<file path="src/rtl/freq_ctrl_pkg.sv">
// Shared types and constant helpers for the multi-channel frequency controller.
package freq_ctrl_pkg;

    // Button auto-repeat states.
    typedef enum logic [1:0] {
        RPT_IDLE   = 2'd0,
        RPT_HOLD   = 2'd1,
        RPT_REPEAT = 2'd2
    } rpt_state_e;

    // Width of the scale index port; covers up to 8 decade scales.
    localparam int SCALE_W = 3;

    // Step size for a decade scale: 10^scale.
    function automatic logic [31:0] step_of(input logic [SCALE_W-1:0] scale);
        logic [31:0] s;
        s = 32'd1;
        for (int i = 0; i < 7; i++) begin
            if (i < int'(scale)) s = s * 32'd10;
        end
        return s;
    endfunction

    // Bits needed to hold every value in 0..max_val.
    function automatic int width_of(input int max_val);
        return (max_val < 1) ? 1 : $clog2(max_val + 1);
    endfunction

endpackage

</file>
<file path="src/rtl/frequency_control_mc_button_repeat.sv">
// Press detection and hold-to-repeat timing for the up/down buttons.
// step_req is combinational so a step lands on the same edge that samples it.
module button_repeat
    import freq_ctrl_pkg::*;
#(
    parameter int unsigned REPEAT_DELAY  = 25_000_000,
    parameter int unsigned REPEAT_PERIOD = 5_000_000
) (
    input  logic clk,
    input  logic reset,
    input  logic up_level,
    input  logic down_level,
    input  logic force_idle,
    output logic step_req,
    output logic step_dir
);

    localparam logic [31:0] DLY_LAST = 32'(REPEAT_DELAY - 1);
    localparam logic [31:0] PER_LAST = 32'(REPEAT_PERIOD - 1);

    rpt_state_e  state_q;
    logic [31:0] cnt_q;
    logic        dir_q;
    logic        up_prev_q;
    logic        down_prev_q;

    logic dir_up;
    logic dir_dn;
    logic press;
    logic held_same;

    // Decode the button levels and decide whether this cycle issues a step.
    always_comb begin
        // NOTE: every output gets a default before the case so no path leaves it unassigned (no latch).
        dir_up    = up_level & ~down_level;
        dir_dn    = down_level & ~up_level;
        press     = (dir_up | dir_dn) & ~(up_prev_q | down_prev_q);
        held_same = dir_q ? dir_up : dir_dn;
        step_req  = 1'b0;
        step_dir  = dir_up;
        case (state_q)
            RPT_IDLE: begin
                step_req = press;
                step_dir = dir_up;
            end
            RPT_HOLD: begin
                step_req = held_same && (cnt_q == DLY_LAST);
                step_dir = dir_q;
            end
            RPT_REPEAT: begin
                step_req = held_same && (cnt_q == PER_LAST);
                step_dir = dir_q;
            end
            default: begin
                step_req = 1'b0;
                step_dir = dir_up;
            end
        endcase
    end

    // Repeat FSM, hold counter and the one-cycle-delayed button levels.
    always_ff @(posedge clk) begin
        // NOTE: state is updated with non-blocking assignments so every register samples pre-edge values.
        if (reset) begin
            state_q     <= RPT_IDLE;
            cnt_q       <= '0;
            dir_q       <= 1'b0;
            up_prev_q   <= 1'b0;
            down_prev_q <= 1'b0;
        end else begin
            up_prev_q   <= up_level;
            down_prev_q <= down_level;
            if (force_idle) begin
                state_q <= RPT_IDLE;
                cnt_q   <= '0;
            end else begin
                case (state_q)
                    RPT_IDLE: begin
                        if (press) begin
                            state_q <= RPT_HOLD;
                            cnt_q   <= '0;
                            dir_q   <= dir_up;
                        end
                    end
                    RPT_HOLD: begin
                        if (!held_same) begin
                            state_q <= RPT_IDLE;
                        end else if (cnt_q == DLY_LAST) begin
                            state_q <= RPT_REPEAT;
                            cnt_q   <= '0;
                        end else begin
                            cnt_q <= cnt_q + 32'd1;
                        end
                    end
                    RPT_REPEAT: begin
                        if (!held_same) begin
                            state_q <= RPT_IDLE;
                        end else if (cnt_q == PER_LAST) begin
                            cnt_q <= '0;
                        end else begin
                            cnt_q <= cnt_q + 32'd1;
                        end
                    end
                    default: state_q <= RPT_IDLE;
                endcase
            end
        end
    end

endmodule

</file>
<file path="src/rtl/frequency_control_mc.sv">
// Per-channel frequency setpoints with decade up/down steps, saturate or wrap
// at the bounds, and hold-to-repeat. Feeds the NCO/reference generators.
module frequency_control_mc
    import freq_ctrl_pkg::*;
#(
    parameter int          NUM_CH        = 2,
    parameter int          FREQ_MIN      = 0,
    parameter int          FREQ_MAX      = 8191,
    parameter int          NUM_SCALES    = 4,
    parameter int unsigned REPEAT_DELAY  = 25_000_000,
    parameter int unsigned REPEAT_PERIOD = 5_000_000,
    parameter bit          WRAP_EN       = 1'b0,
    localparam int         W             = width_of(FREQ_MAX),
    localparam int         CH_W          = (NUM_CH > 1) ? $clog2(NUM_CH) : 1
) (
    input  logic                  clk,
    input  logic                  reset,
    input  logic                  up_level,
    input  logic                  down_level,
    input  logic                  scale_pulse,
    input  logic                  ch_pulse,
    output logic [NUM_CH*W-1:0]   freq_out,
    output logic [CH_W-1:0]       ch_sel_out,
    output logic [SCALE_W-1:0]    scale_out,
    output logic                  update_pulse,
    output logic                  at_limit
);

    // Arithmetic width must hold FREQ_MAX plus the largest step without overflow.
    localparam logic [31:0] STEP_MAX = step_of(SCALE_W'(NUM_SCALES - 1));
    localparam int          AW_MIN   = width_of(FREQ_MAX + int'(STEP_MAX));
    localparam int          AW       = (AW_MIN > W + 1) ? AW_MIN : W + 1;
    localparam logic [AW-1:0] MAX_A  = AW'(FREQ_MAX);
    localparam logic [AW-1:0] MIN_A  = AW'(FREQ_MIN);
    localparam logic [W-1:0]  MAX_W  = W'(FREQ_MAX);
    localparam logic [W-1:0]  MIN_W  = W'(FREQ_MIN);

    logic               step_req;
    logic               step_dir;
    logic [W-1:0]       freq_q [NUM_CH];
    logic [CH_W-1:0]    ch_sel_q;
    logic [SCALE_W-1:0] scale_q;
    logic               update_q;
    logic               at_limit_q;

    logic [AW-1:0]      f_a;
    logic [AW-1:0]      s_a;
    logic [AW-1:0]      sum_a;
    logic [W-1:0]       next_f;
    logic               clamp;

    button_repeat #(
        .REPEAT_DELAY  (REPEAT_DELAY),
        .REPEAT_PERIOD (REPEAT_PERIOD)
    ) u_button_repeat (
        .clk        (clk),
        .reset      (reset),
        .up_level   (up_level),
        .down_level (down_level),
        .force_idle (ch_pulse),
        .step_req   (step_req),
        .step_dir   (step_dir)
    );

    // Next value of the selected channel for a step at the current scale.
    always_comb begin
        f_a    = AW'(freq_q[ch_sel_q]);
        s_a    = AW'(step_of(scale_q));
        sum_a  = f_a + s_a;
        next_f = freq_q[ch_sel_q];
        clamp  = 1'b0;
        if (step_dir) begin
            if (sum_a <= MAX_A) begin
                next_f = W'(sum_a);
            end else begin
                next_f = WRAP_EN ? MIN_W : MAX_W;
                clamp  = 1'b1;
            end
        end else begin
            if (f_a >= MIN_A + s_a) begin
                next_f = W'(f_a - s_a);
            end else begin
                next_f = WRAP_EN ? MAX_W : MIN_W;
                clamp  = 1'b1;
            end
        end
    end

    // Setpoint array, selection counters and the registered status flags.
    always_ff @(posedge clk) begin
        if (reset) begin
            // NOTE: the setpoint array is a small set of flops, not a RAM, so it is reset like any register.
            for (int c = 0; c < NUM_CH; c++) freq_q[c] <= MIN_W;
            ch_sel_q   <= '0;
            scale_q    <= '0;
            update_q   <= 1'b0;
            at_limit_q <= 1'b0;
        end else begin
            update_q <= step_req;
            if (step_req) begin
                freq_q[ch_sel_q] <= next_f;
                at_limit_q       <= clamp;
            end
            if (ch_pulse) begin
                ch_sel_q <= (ch_sel_q == CH_W'(NUM_CH - 1)) ? '0 : ch_sel_q + CH_W'(1);
            end
            if (scale_pulse) begin
                scale_q <= (scale_q == SCALE_W'(NUM_SCALES - 1)) ? '0 : scale_q + SCALE_W'(1);
            end
        end
    end

    for (genvar c = 0; c < NUM_CH; c++) begin : g_pack
        assign freq_out[c*W +: W] = freq_q[c];
    end

    assign ch_sel_out   = ch_sel_q;
    assign scale_out    = scale_q;
    assign update_pulse = update_q;
    assign at_limit     = at_limit_q;

endmodule

</file>
<file path="config.mk">
export PLATFORM = ihp-sg13g2
export DESIGN_NAME = frequency_control_mc
export DESIGN_NICKNAME = d
export VERILOG_FILES = /design/src/rtl/freq_ctrl_pkg.sv /design/src/rtl/frequency_control_mc_button_repeat.sv /design/src/rtl/frequency_control_mc.sv
export SDC_FILE = /design/constraint.sdc
export NUM_CORES = 1
export LEC_CHECK = 0
export ABC_AREA = 1
export BUFFER_PORTS_ARGS = -buffer_cell sg13g2_buf_1
export CORE_UTILIZATION = 35
export CTS_BUF_LIST = sg13g2_buf_8
export DETAILED_ROUTE_END_ITERATION = 12
export PLACE_DENSITY = 0.61
export SLEW_MARGIN = 20
export SYNTH_ARGS = -nofsm -noshare
export SYNTH_HDL_FRONTEND = slang
export SYNTH_SLANG_ARGS = --single-unit
</file>
<file path="constraint.sdc">
create_clock -name clk -period 3.4 [get_ports clk]
set_clock_uncertainty 0.05 [all_clocks]
set_input_delay 0.17 -clock clk [delete_from_list [all_inputs] [get_ports clk]]
set_output_delay 0.17 -clock clk [all_outputs]
set_load 0.05 [all_outputs]
</file>
==> results.sh, run 1 <==
export IMPL_outcome="complete, but fails checks"
export IMPL_violations="max-fanout violations"
export IMPL_tightest_slew_ps=376
export IMPL_well_tap_count=0
export IMPL_rsz0062_at_grt="no"
export IMPL_crit_family="simple AND/OR/NAND/NOR gates"
export IMPL_vias=4001
export IMPL_vdd_ir_drop_max_uv=4450
export IMPL_synthFlopType="dfrbpq_1"
export IMPL_netlist_area_leader_share=0.401
export IMPL_synthTopCellsByArea="dfrbpq_1 40%, nand2_1 9.3%, nand2_2 9.2%, nor2_1 6.8%, inv_1 4.9%"
export IMPL_crit_end="freq_q[0][4]$_SDFFCE_PN0P_"
export IMPL_pin_count=38
export IMPL_clock_latency_ps=230
export IMPL_postRouteAntennaNets=0
export IMPL_yosysTopAreaCell="dfrbpq_1"
export IMPL_synthCells=640
export IMPL_finalHoldViolCount=0
export IMPL_max_cap_viol_count=0
export IMPL_drive_above_1_share=0.143
export IMPL_crit_slowest_cell="nand3_1"
export IMPL_p_leak_nw=903
export IMPL_first_iter_violations=119
export IMPL_yosysWarnings=1
export IMPL_setup_viol=0
export IMPL_via_per_inst=5.20
export IMPL_seq_area_um2=3430
export IMPL_timing_rr_end="freq_q[0][4]$_SDFFCE_PN0P_"
export IMPL_r2r_slack_ps=570
export IMPL_post_cts_setup_buffers=0
export IMPL_fin_crit_sh=0.832
export IMPL_dp_hpwl_um=12100
export IMPL_fillers=1560
export IMPL_hold_class="in -> reg"
export IMPL_maxSlewHeadroom=0.850
export IMPL_finalNetCount=767
export IMPL_path_max_fanout=8
export IMPL_r2r_worst_path_cells=29
export IMPL_die_h_um=191
export IMPL_drt_first_pass_iters=4
export IMPL_io_buffers=37
export IMPL_slew_viol_final=0
export IMPL_max_freq_ghz=0.354
export IMPL_cts_resized=0
export IMPL_antenna_found_initial=0
export IMPL_cts_tree="done"
export IMPL_ctsHoldBuffers=0
export IMPL_cts_made_buffers=17
export IMPL_multi_input_area_um2=4290
export IMPL_clock_sinks=70
export IMPL_drc_errors=0
export IMPL_die_w_um=191
export IMPL_num_rows=40
export IMPL_grt_usage=0.0586
export IMPL_cp_common_cell="nand2_2"
export IMPL_die_area_um2=36600
export IMPL_fin_crit_ps=2830
export IMPL_crit_buf_inv=3
export IMPL_cp_required_ps=3460
export IMPL_holdWs_ps=51.8
export IMPL_areaGrowthSynthToFinish_pct=11.5
export IMPL_max_stage_delay_ps=330
export IMPL_cts_buffer_depth=2
export IMPL_critical_path_class="reg -> reg"
export IMPL_htree_levels=4
export IMPL_ys_types=30
export IMPL_synth_seq_cells=70
export IMPL_grt_pass1_vias=4053
export IMPL_grt_start_max_net_pins=17
export IMPL_clockRootBuffer="buf_8"
export IMPL_design_core_area_um2=23600
export IMPL_drt_wl_total_um=15100
export IMPL_synth_area_um2=8550
export IMPL_end_kind="flip-flop"
export IMPL_place_gp_congestion=0.436
export IMPL_cp_arrival_ps=2890
export IMPL_avgSynthCellArea_um2=13.4
export IMPL_grt_overflow_total=0
export IMPL_grt_pass1_wl_um=24500
export IMPL_clk_pin_slew_ps=30
export IMPL_setup_tns_ps=0
export IMPL_drv_fanout=1
export IMPL_wl_per_cell_um=19.6
export IMPL_cp_depth=29
export IMPL_power_density_nw_per_um2=221
export IMPL_antenna_cells=0
export IMPL_start_util=0.363
export IMPL_ys_seq_area_frac=0.401
export IMPL_crit_path_start_kind="flip-flop"
## synth_stat cells, types with 3 or more instances
library cell,number
nand2_1,110
nor2_1,80
inv_1,77
nand2_2,72
dfrbpq_1,70
nand3_1,30
nor3_1,30
a21oi_1,29
nand2b_1,23
o21ai_1,18
xnor2_1,18
nor2b_1,14
nor2_2,8
nor4_1,8
inv_2,7
buf_1,6
nand4_1,6
and3_1,5
buf_16,4
nor3_2,4
a221oi_1,3
buf_8,3
mux2_1,3
xor2_1,3
## worst reg2reg max path, delay by kind of cell, from the launching register on
| kind | cells | stage delay, ps |
|---|---|---|
| flops | 1 | 220 |
| simple gates | 25 | 1750 |
| compound gates | 1 | 150 |
| buf+inv | 3 | 530 |
## how the worst min path moves through the flow
| stage | end | startpoint | depth (start not counted) | slack [ps] |
|---|---|---|---|---|
| 2_1_floorplan | u_button_repeat.down_prev_q$_SDFF_PP0_ | down_level | 1 | 210 |
| 5_1_grt | u_button_repeat.up_prev_q$_SDFF_PP0_ | up_level | 3 | 40 |
| 4_1_cts | u_button_repeat.up_prev_q$_SDFF_PP0_ | up_level | 3 | 40 |
| 6_report | u_button_repeat.up_prev_q$_SDFF_PP0_ | up_level | 3 | 50 |
| 3_5_place_dp | u_button_repeat.cnt_q[12]$_SDFFE_PP0P_ | u_button_repeat.cnt_q[12]$_SDFFE_PP0P_ | 2 | 240 |
| 3_3_place_gp | u_button_repeat.cnt_q[12]$_SDFFE_PP0P_ | u_button_repeat.cnt_q[12]$_SDFFE_PP0P_ | 2 | 240 |
## per-stage QoR
stage,area (um2),instances,power [mW],util,worst slack (ps)
floorplan,9060,709,1.46,-,1090
global placement,9080,742,1.51,0.385,636
detailed placement,9080,742,1.51,0.385,575
CTS,9530,769,2.14,0.404,555
global route,9530,769,2.21,0.404,226
finish,9530,769,2.11,0.404,571
## final cells by class
class / count / area share
timing repair buffer: 48 / 0.0365
multi-input combinational: 468 / 0.450
tie: 70 / 0.0533
clock buffer: 17 / 0.0421
inverter: 86 / 0.0531
sequential: 70 / 0.360
clock inverter: 10 / 0.00571
## flip-flops by register name (all words and copies together) (netlist names), named ones only
name and cells:
freq_q 26, u_button_repeat.dir_q 1, ch_sel_out 1, u_button_repeat.down_prev_q 1, at_limit 1, u_button_repeat.up_prev_q 1, update_pulse 1, u_button_repeat.cnt_q 32
u_button_repeat.state_q 2, scale_out 3
## per-layer routing
layer   vias up  wire length, um  global-route usage
Metal5        -               12                   0
Metal4        2              295                   0
Metal3       46             6730              0.0970
Metal2     1705             8010               0.142
Metal1     2248                -                   -
## cell usage in the layout (no fill, tap or decap)
cell	netlist	routed
buf_8	3	17
a221oi_1	3	3
nand3b_1	1	1
inv_1	77	87
and3_1	5	5
nand4_1	6	6
nand2b_1	23	23
a21o_1	2	2
nand2_2	72	72
nor3_1	30	30
dfrbpq_1	70	70
a21oi_1	29	29
xnor2_1	18	18
nand3_1	30	30
nor3_2	4	4
inv_8	2	2
nor2_1	80	80
xor2_1	3	3
inv_2	7	7
o21ai_1	18	18
nor2b_1	14	14
nor2_2	8	8
nand2_1	110	110
buf_1	6	48
nor4_1	8	8
mux2_1	3	3
and2_1	1	1
tiehi	1	70
## where the power goes
group	switching, mW	internal, mW
registers	0.0153	1.15
logic	0.226	0.111
clock network	0.237	0.372
total	0.478	1.63
## logic make-up after synthesis
| kind of cell | Yosys count | share of synthesized area |
|---|---|---|
| AO/OA/AOI/OAI | 52 | 0.0579 |
| multiplexers | 3 | 0.00636 |
| XOR/XNOR | 21 | 0.0356 |
| other | 1 | 0.000848 |
| flip-flops | 70 | 0.401 |
| AND/OR/NAND/NOR | 392 | 0.401 |
| buffers and inverters | 101 | 0.0971 |
Note: power is estimated with default switching activity, not from simulation.
==> run 2, diff against run 1 <==
Settings changed: PLACE_DENSITY 0.61 to 0.62.
Clock period 3.4 ns to 2.54 ns, I/O delays scaled along.
==> results.sh, run 2 (same netlist as run 1, synthesis figures left out) <==
export IMPL_layout_common_cells="102 x nand2_1, 87 x inv_1, 80 x nand2_2, 79 x buf_1, 77 x nor2_1"
export IMPL_num_rows=40
export IMPL_fin_crit_sh=0.940
export IMPL_final_core_util=0.424
export IMPL_crit_family="simple AND/OR/NAND/NOR gates"
export IMPL_max_stage_delay_ps=230
export IMPL_vias=4231
export IMPL_outcome="complete, but fails checks"
export IMPL_fillers=1524
export IMPL_start_util=0.363
export IMPL_total_power_mw=2.88
export IMPL_drive_above_1_share=0.170
export IMPL_design_core_area_um2=23600
export IMPL_dp_hpwl_um=12400
export IMPL_die_w_um=191
export IMPL_hp_start="down_level"
export IMPL_antenna_cells=0
export IMPL_setup_tns_ps=0
export IMPL_grt_overflow_total=0
export IMPL_path_max_fanout=7
export IMPL_clock_sinks=70
export IMPL_p_leak_nw=883
export IMPL_grt_start_max_net_pins=17
export IMPL_fin_crit_ps=2390
export IMPL_wl_metal4_um=575
export IMPL_wl_per_cell_um=19.5
export IMPL_wl_metal2_um=8350
export IMPL_die_h_um=191
export IMPL_clockRootBuffer="buf_8"
export IMPL_end_kind="flip-flop"
export IMPL_grt_usage=0.0602
export IMPL_cts_tree="done"
export IMPL_cp_depth=29
export IMPL_largest_reg_flops=32
export IMPL_multi_input_area_um2=4340
export IMPL_cts_buffer_depth=2
export IMPL_die_area_um2=36600
export IMPL_cp_arrival_ps=2450
export IMPL_well_tap_count=0
export IMPL_cts_made_buffers=17
export IMPL_via_per_inst=5.20
export IMPL_timing_rr_end="freq_q[0][10]$_SDFFCE_PN0P_"
export IMPL_r2r_worst_path_cells=29
export IMPL_layout_commonest_cell="nand2_1"
export IMPL_cp_required_ps=2600
export IMPL_tightest_slew_ps=316
export IMPL_htree_levels=4
export IMPL_grt_pass1_wl_um=25700
export IMPL_finalHoldViolCount=0
export IMPL_crit_path_start_kind="flip-flop"
export IMPL_hold_end="u_button_repeat.down_prev_q$_SDFF_PP0_"
export IMPL_r2r_slack_ps=150
export IMPL_maxSlewHeadroom=0.874
export IMPL_drc_errors=0
export IMPL_crit_buf_inv=8
export IMPL_critical_path_class="reg -> reg"
export IMPL_wl_metal3_um=6970
export IMPL_power_density_nw_per_um2=289
export IMPL_top_register="u_button_repeat.cnt_q"
export IMPL_cp_common_cell="nand2_2"
export IMPL_pin_count=38
export IMPL_slew_viol_final=0
export IMPL_max_freq_ghz=0.419
export IMPL_crit_slowest_cell="dfrbpq_2"
export IMPL_finalNetCount=811
export IMPL_antenna_found_initial=0
export IMPL_whs_path_depth=2
export IMPL_postRouteAntennaNets=0
export IMPL_areaGrowthSynthToFinish_pct=16.8
export IMPL_hold_class="in -> reg"
export IMPL_fin_cells=813
export IMPL_place_gp_congestion=0.437
export IMPL_grt_pass1_vias=4269
export IMPL_clk_pin_slew_ps=30
export IMPL_vdd_ir_drop_max_uv=3510
export IMPL_drv_fanout=1
export IMPL_max_cap_viol_count=0
export IMPL_violations="max-fanout violations"
export IMPL_io_buffers=37
export IMPL_clock_latency_ps=230
export IMPL_setup_viol=0
export IMPL_holdWs_ps=32.6
export IMPL_seq_area_um2=3430
export IMPL_first_iter_violations=216
export IMPL_drt_wl_total_um=15900
export IMPL_drt_first_pass_iters=4
export IMPL_dp_cells=756
## run 2: cell count changes in the layout (fill, tap and decap cells not counted), moves of 8 or more
cell,delta
nand2_1,-8
buf_1,+31
buf_2,+9
nand2_2,+8
## run 2: stage by stage
stage               setup slack (ps)  cell area (um2)
floorplan                        232             9060
global placement               -5.82             9180
detailed placement             -28.1             9180
CTS                             8.35             9660
global route                   -38.0             9990
finish                           152             9990
## run 2: worst max-delay path by stage
stage,end,slack [ps],startpoint
floorplan,freq_q[0][8]$_SDFFCE_PN0P_,230,scale_out[0]$_SDFFE_PP0P_
global placement,freq_q[0][8]$_SDFFCE_PN0P_,-6,flip-flop
detailed placement,freq_q[0][8]$_SDFFCE_PN0P_,-30,flip-flop
CTS,freq_q[0][8]$_SDFFCE_PN0P_,8,flip-flop
global route,freq_q[0][10]$_SDFFCE_PN0P_,-40,flip-flop
finish,freq_q[0][10]$_SDFFCE_PN0P_,150,flip-flop
## run 2: cell type report
class,instances,share of cell area
multi-input cells,468,0.435
clock inverters,10,0.00545
clock buffers,17,0.0401
tie cells,70,0.0508
inverters,86,0.0510
repair buffers,92,0.0743
flip-flops and latches,70,0.344
## run 2: worst reg2reg max path, delay by kind of cell (launching register included)
kind | cells | stage delay, ps
flip-flops | 1 | 230
XOR/XNOR | 1 | 200
AND/OR/NAND/NOR | 19 | 1060
buffers and inverters | 8 | 570
AO/OA/AOI/OAI | 1 | 160
## run 2: where the power goes
part	switching [mW]	internal (mW)
Sequential	0.0204	1.54
Clock	0.322	0.498
Combinational	0.322	0.181
## run 2: per-layer routing
metal / vias to the layer above / global-route usage / share of wire
Metal3: 64 / 0.0982 / 0.44
Metal1: 2337 / - / -
Metal5: - / 0 / 0
Metal2: 1830 / 0.146 / 0.53
Metal4: 0 / 0.00182 / 0.036
## run 2: timing repair
action	4_1_cts	5_1_grt
hold buffers	1	0
hold endpoints to repair	1	0
setup buffers	0	29
setup endpoints to repair	12	30
pin swaps	0	12
gates resized for setup	1	31
==> run 3, diff against run 2 <==
==> constraint.sdc (replaced) <==
create_clock -name clk -period 2.54 [get_ports clk]
set_clock_uncertainty 0.05 [all_clocks]
set_input_delay 0.508 -clock clk [delete_from_list [all_inputs] [get_ports clk]]
set_output_delay 0.508 -clock clk [all_outputs]
set_load 0.05 [all_outputs]
==> results.sh, run 3 (same netlist as run 1, synthesis figures left out) <==
export IMPL_outcome="complete, but fails checks"
export IMPL_violations="max-fanout violations"
export IMPL_grt_usage=0.0600
export IMPL_drt_first_pass_iters=5
export IMPL_place_gp_congestion=0.436
export IMPL_antenna_cells=0
export IMPL_fin_cells=814
export IMPL_finalNetCount=812
export IMPL_path_max_fanout=4
export IMPL_die_w_um=191
export IMPL_dp_cells=755
export IMPL_reg2reg_from="freq_q[0][2]$_SDFFCE_PN0P_"
export IMPL_fin_crit_sh=0.940
export IMPL_setup_viol=0
export IMPL_cp_required_ps=2600
export IMPL_ctsHoldBuffers=0
export IMPL_design_core_area_um2=23600
export IMPL_clock_latency_ps=230
export IMPL_cts_buffer_depth=2
export IMPL_pin_count=38
export IMPL_r2r_worst_path_cells=28
export IMPL_cp_arrival_ps=2450
export IMPL_start_util=0.363
export IMPL_drt_wl_total_um=16000
export IMPL_cts_tree="done"
export IMPL_num_rows=40
export IMPL_seq_area_um2=3440
export IMPL_clk_pin_slew_ps=30
export IMPL_end_kind="flip-flop"
export IMPL_largest_reg_flops=32
export IMPL_max_stage_delay_ps=240
export IMPL_postRouteAntennaNets=0
export IMPL_drc_errors=0
export IMPL_grt_util_metal3=0.0967
export IMPL_tightest_slew_ps=273
export IMPL_fillers=1542
export IMPL_clock_sinks=70
export IMPL_use_metal2=0.149
export IMPL_grt_use_metal4=0
export IMPL_p_leak_nw=883
export IMPL_drive_above_1_share=0.158
export IMPL_max_cap_viol_count=0
export IMPL_crit_path_start_kind="flip-flop"
export IMPL_die_area_um2=36600
export IMPL_critical_path_class="reg -> reg"
export IMPL_top_register="u_button_repeat.cnt_q"
export IMPL_cts_made_buffers=17
export IMPL_layout_commonest_cell="nand2_1"
export IMPL_power_density_nw_per_um2=288
export IMPL_well_tap_count=0
export IMPL_layout_common_cells="107 x nand2_1, 87 x inv_1, 82 x buf_1, 79 x nor2_1, 75 x nand2_2"
export IMPL_crit_path_start="freq_q[0][2]$_SDFFCE_PN0P_"
export IMPL_crit_slowest_cell="xor2_1"
export IMPL_hold_class="reg -> reg"
export IMPL_io_buffers=37
export IMPL_cp_common_cell="buf_1"
export IMPL_whs_path_depth=2
export IMPL_slew_viol_final=0
export IMPL_dp_hpwl_um=12500
export IMPL_first_iter_violations=263
export IMPL_maxSlewHeadroom=0.891
export IMPL_via_per_inst=5.19
export IMPL_grt_overflow_total=0
export IMPL_die_h_um=191
export IMPL_grt_pass1_vias=4066
export IMPL_vdd_ir_drop_max_uv=2840
export IMPL_multi_input_area_um2=4300
export IMPL_grt_start_max_net_pins=17
export IMPL_hp_start="u_button_repeat.cnt_q[12]$_SDFFE_PP0P_"
export IMPL_setup_tns_ps=0
export IMPL_htree_levels=4
export IMPL_fin_crit_ps=2390
export IMPL_max_freq_ghz=0.419
export IMPL_clockRootBuffer="buf_8"
export IMPL_antenna_found_initial=0
export IMPL_drv_fanout=1
export IMPL_wl_per_cell_um=19.6
export IMPL_vias=4224
export IMPL_grt_pass1_wl_um=25200
export IMPL_areaGrowthSynthToFinish_pct=16.0
export IMPL_finalHoldViolCount=0
export IMPL_top_usage_layer="Metal2"
run 3: cell types whose count changed in the layout (fill, tap and decap cells not counted), moves of 2 or more:
cell,delta
nand2_2,-5
nor2_1,+2
nor2_2,-2
nand2_1,+5
buf_1,+3
buf_8,-2
run 3: per-stage QoR:
step	hold slack [ps]	setup slack [ps]	power [mW]	utilization	cell area (um2)
after global routing	273	-29.9	2.99	0.421	9920
after detailed placement	237	64.9	2.04	0.389	9190
after floorplan	216	232	1.95	-	9060
after global placement	233	90.8	2.04	0.389	9190
after CTS	251	61.6	2.87	0.409	9640
final	246	152	2.86	0.421	9920
run 3: final timing paths:
path / endpoint / slack, ps
setup / recovery: freq_q[1][3]$_SDFFCE_PN0P_ / 150
hold / removal: u_button_repeat.cnt_q[12]$_SDFFE_PP0P_ / 250
setup reg to reg: freq_q[1][3]$_SDFFCE_PN0P_ / 150
hold reg to reg: u_button_repeat.cnt_q[12]$_SDFFE_PP0P_ / 250
run 3: power by group:
group,internal (mW),switching (mW),total (mW)
Clock,0.498,0.322,0.821
Sequential,1.54,0.0199,1.56
Combinational,0.164,0.314,0.478
run 3: critical path, delay by kind of cell, from the launching register on:
kind            cells  cell delay [ps]
buf+inv            19             1190
flops               1              190
simple gates        7              460
xor+xnor            1              240
compound gates      1              150
run 3: repair_timing:
item,in CTS,in global routing
setup endpoints to repair,0,27
setup buffers,0,32
gates resized for setup,0,15
run 3: layer usage:
layer | vias up | wire [um]
Metal3 | 74 | 7020
Metal2 | 1808 | 8480
Metal1 | 2340 | -
Metal5 | - | 2
Metal4 | 2 | 460
run 3: layout make-up:
class / instances / area share
inverter: 86 / 0.0510
sequential: 70 / 0.346
multi-input combinational: 468 / 0.434
timing repair buffer: 93 / 0.0720
tie: 70 / 0.0512
clock inverter: 10 / 0.00549
clock buffer: 17 / 0.0404
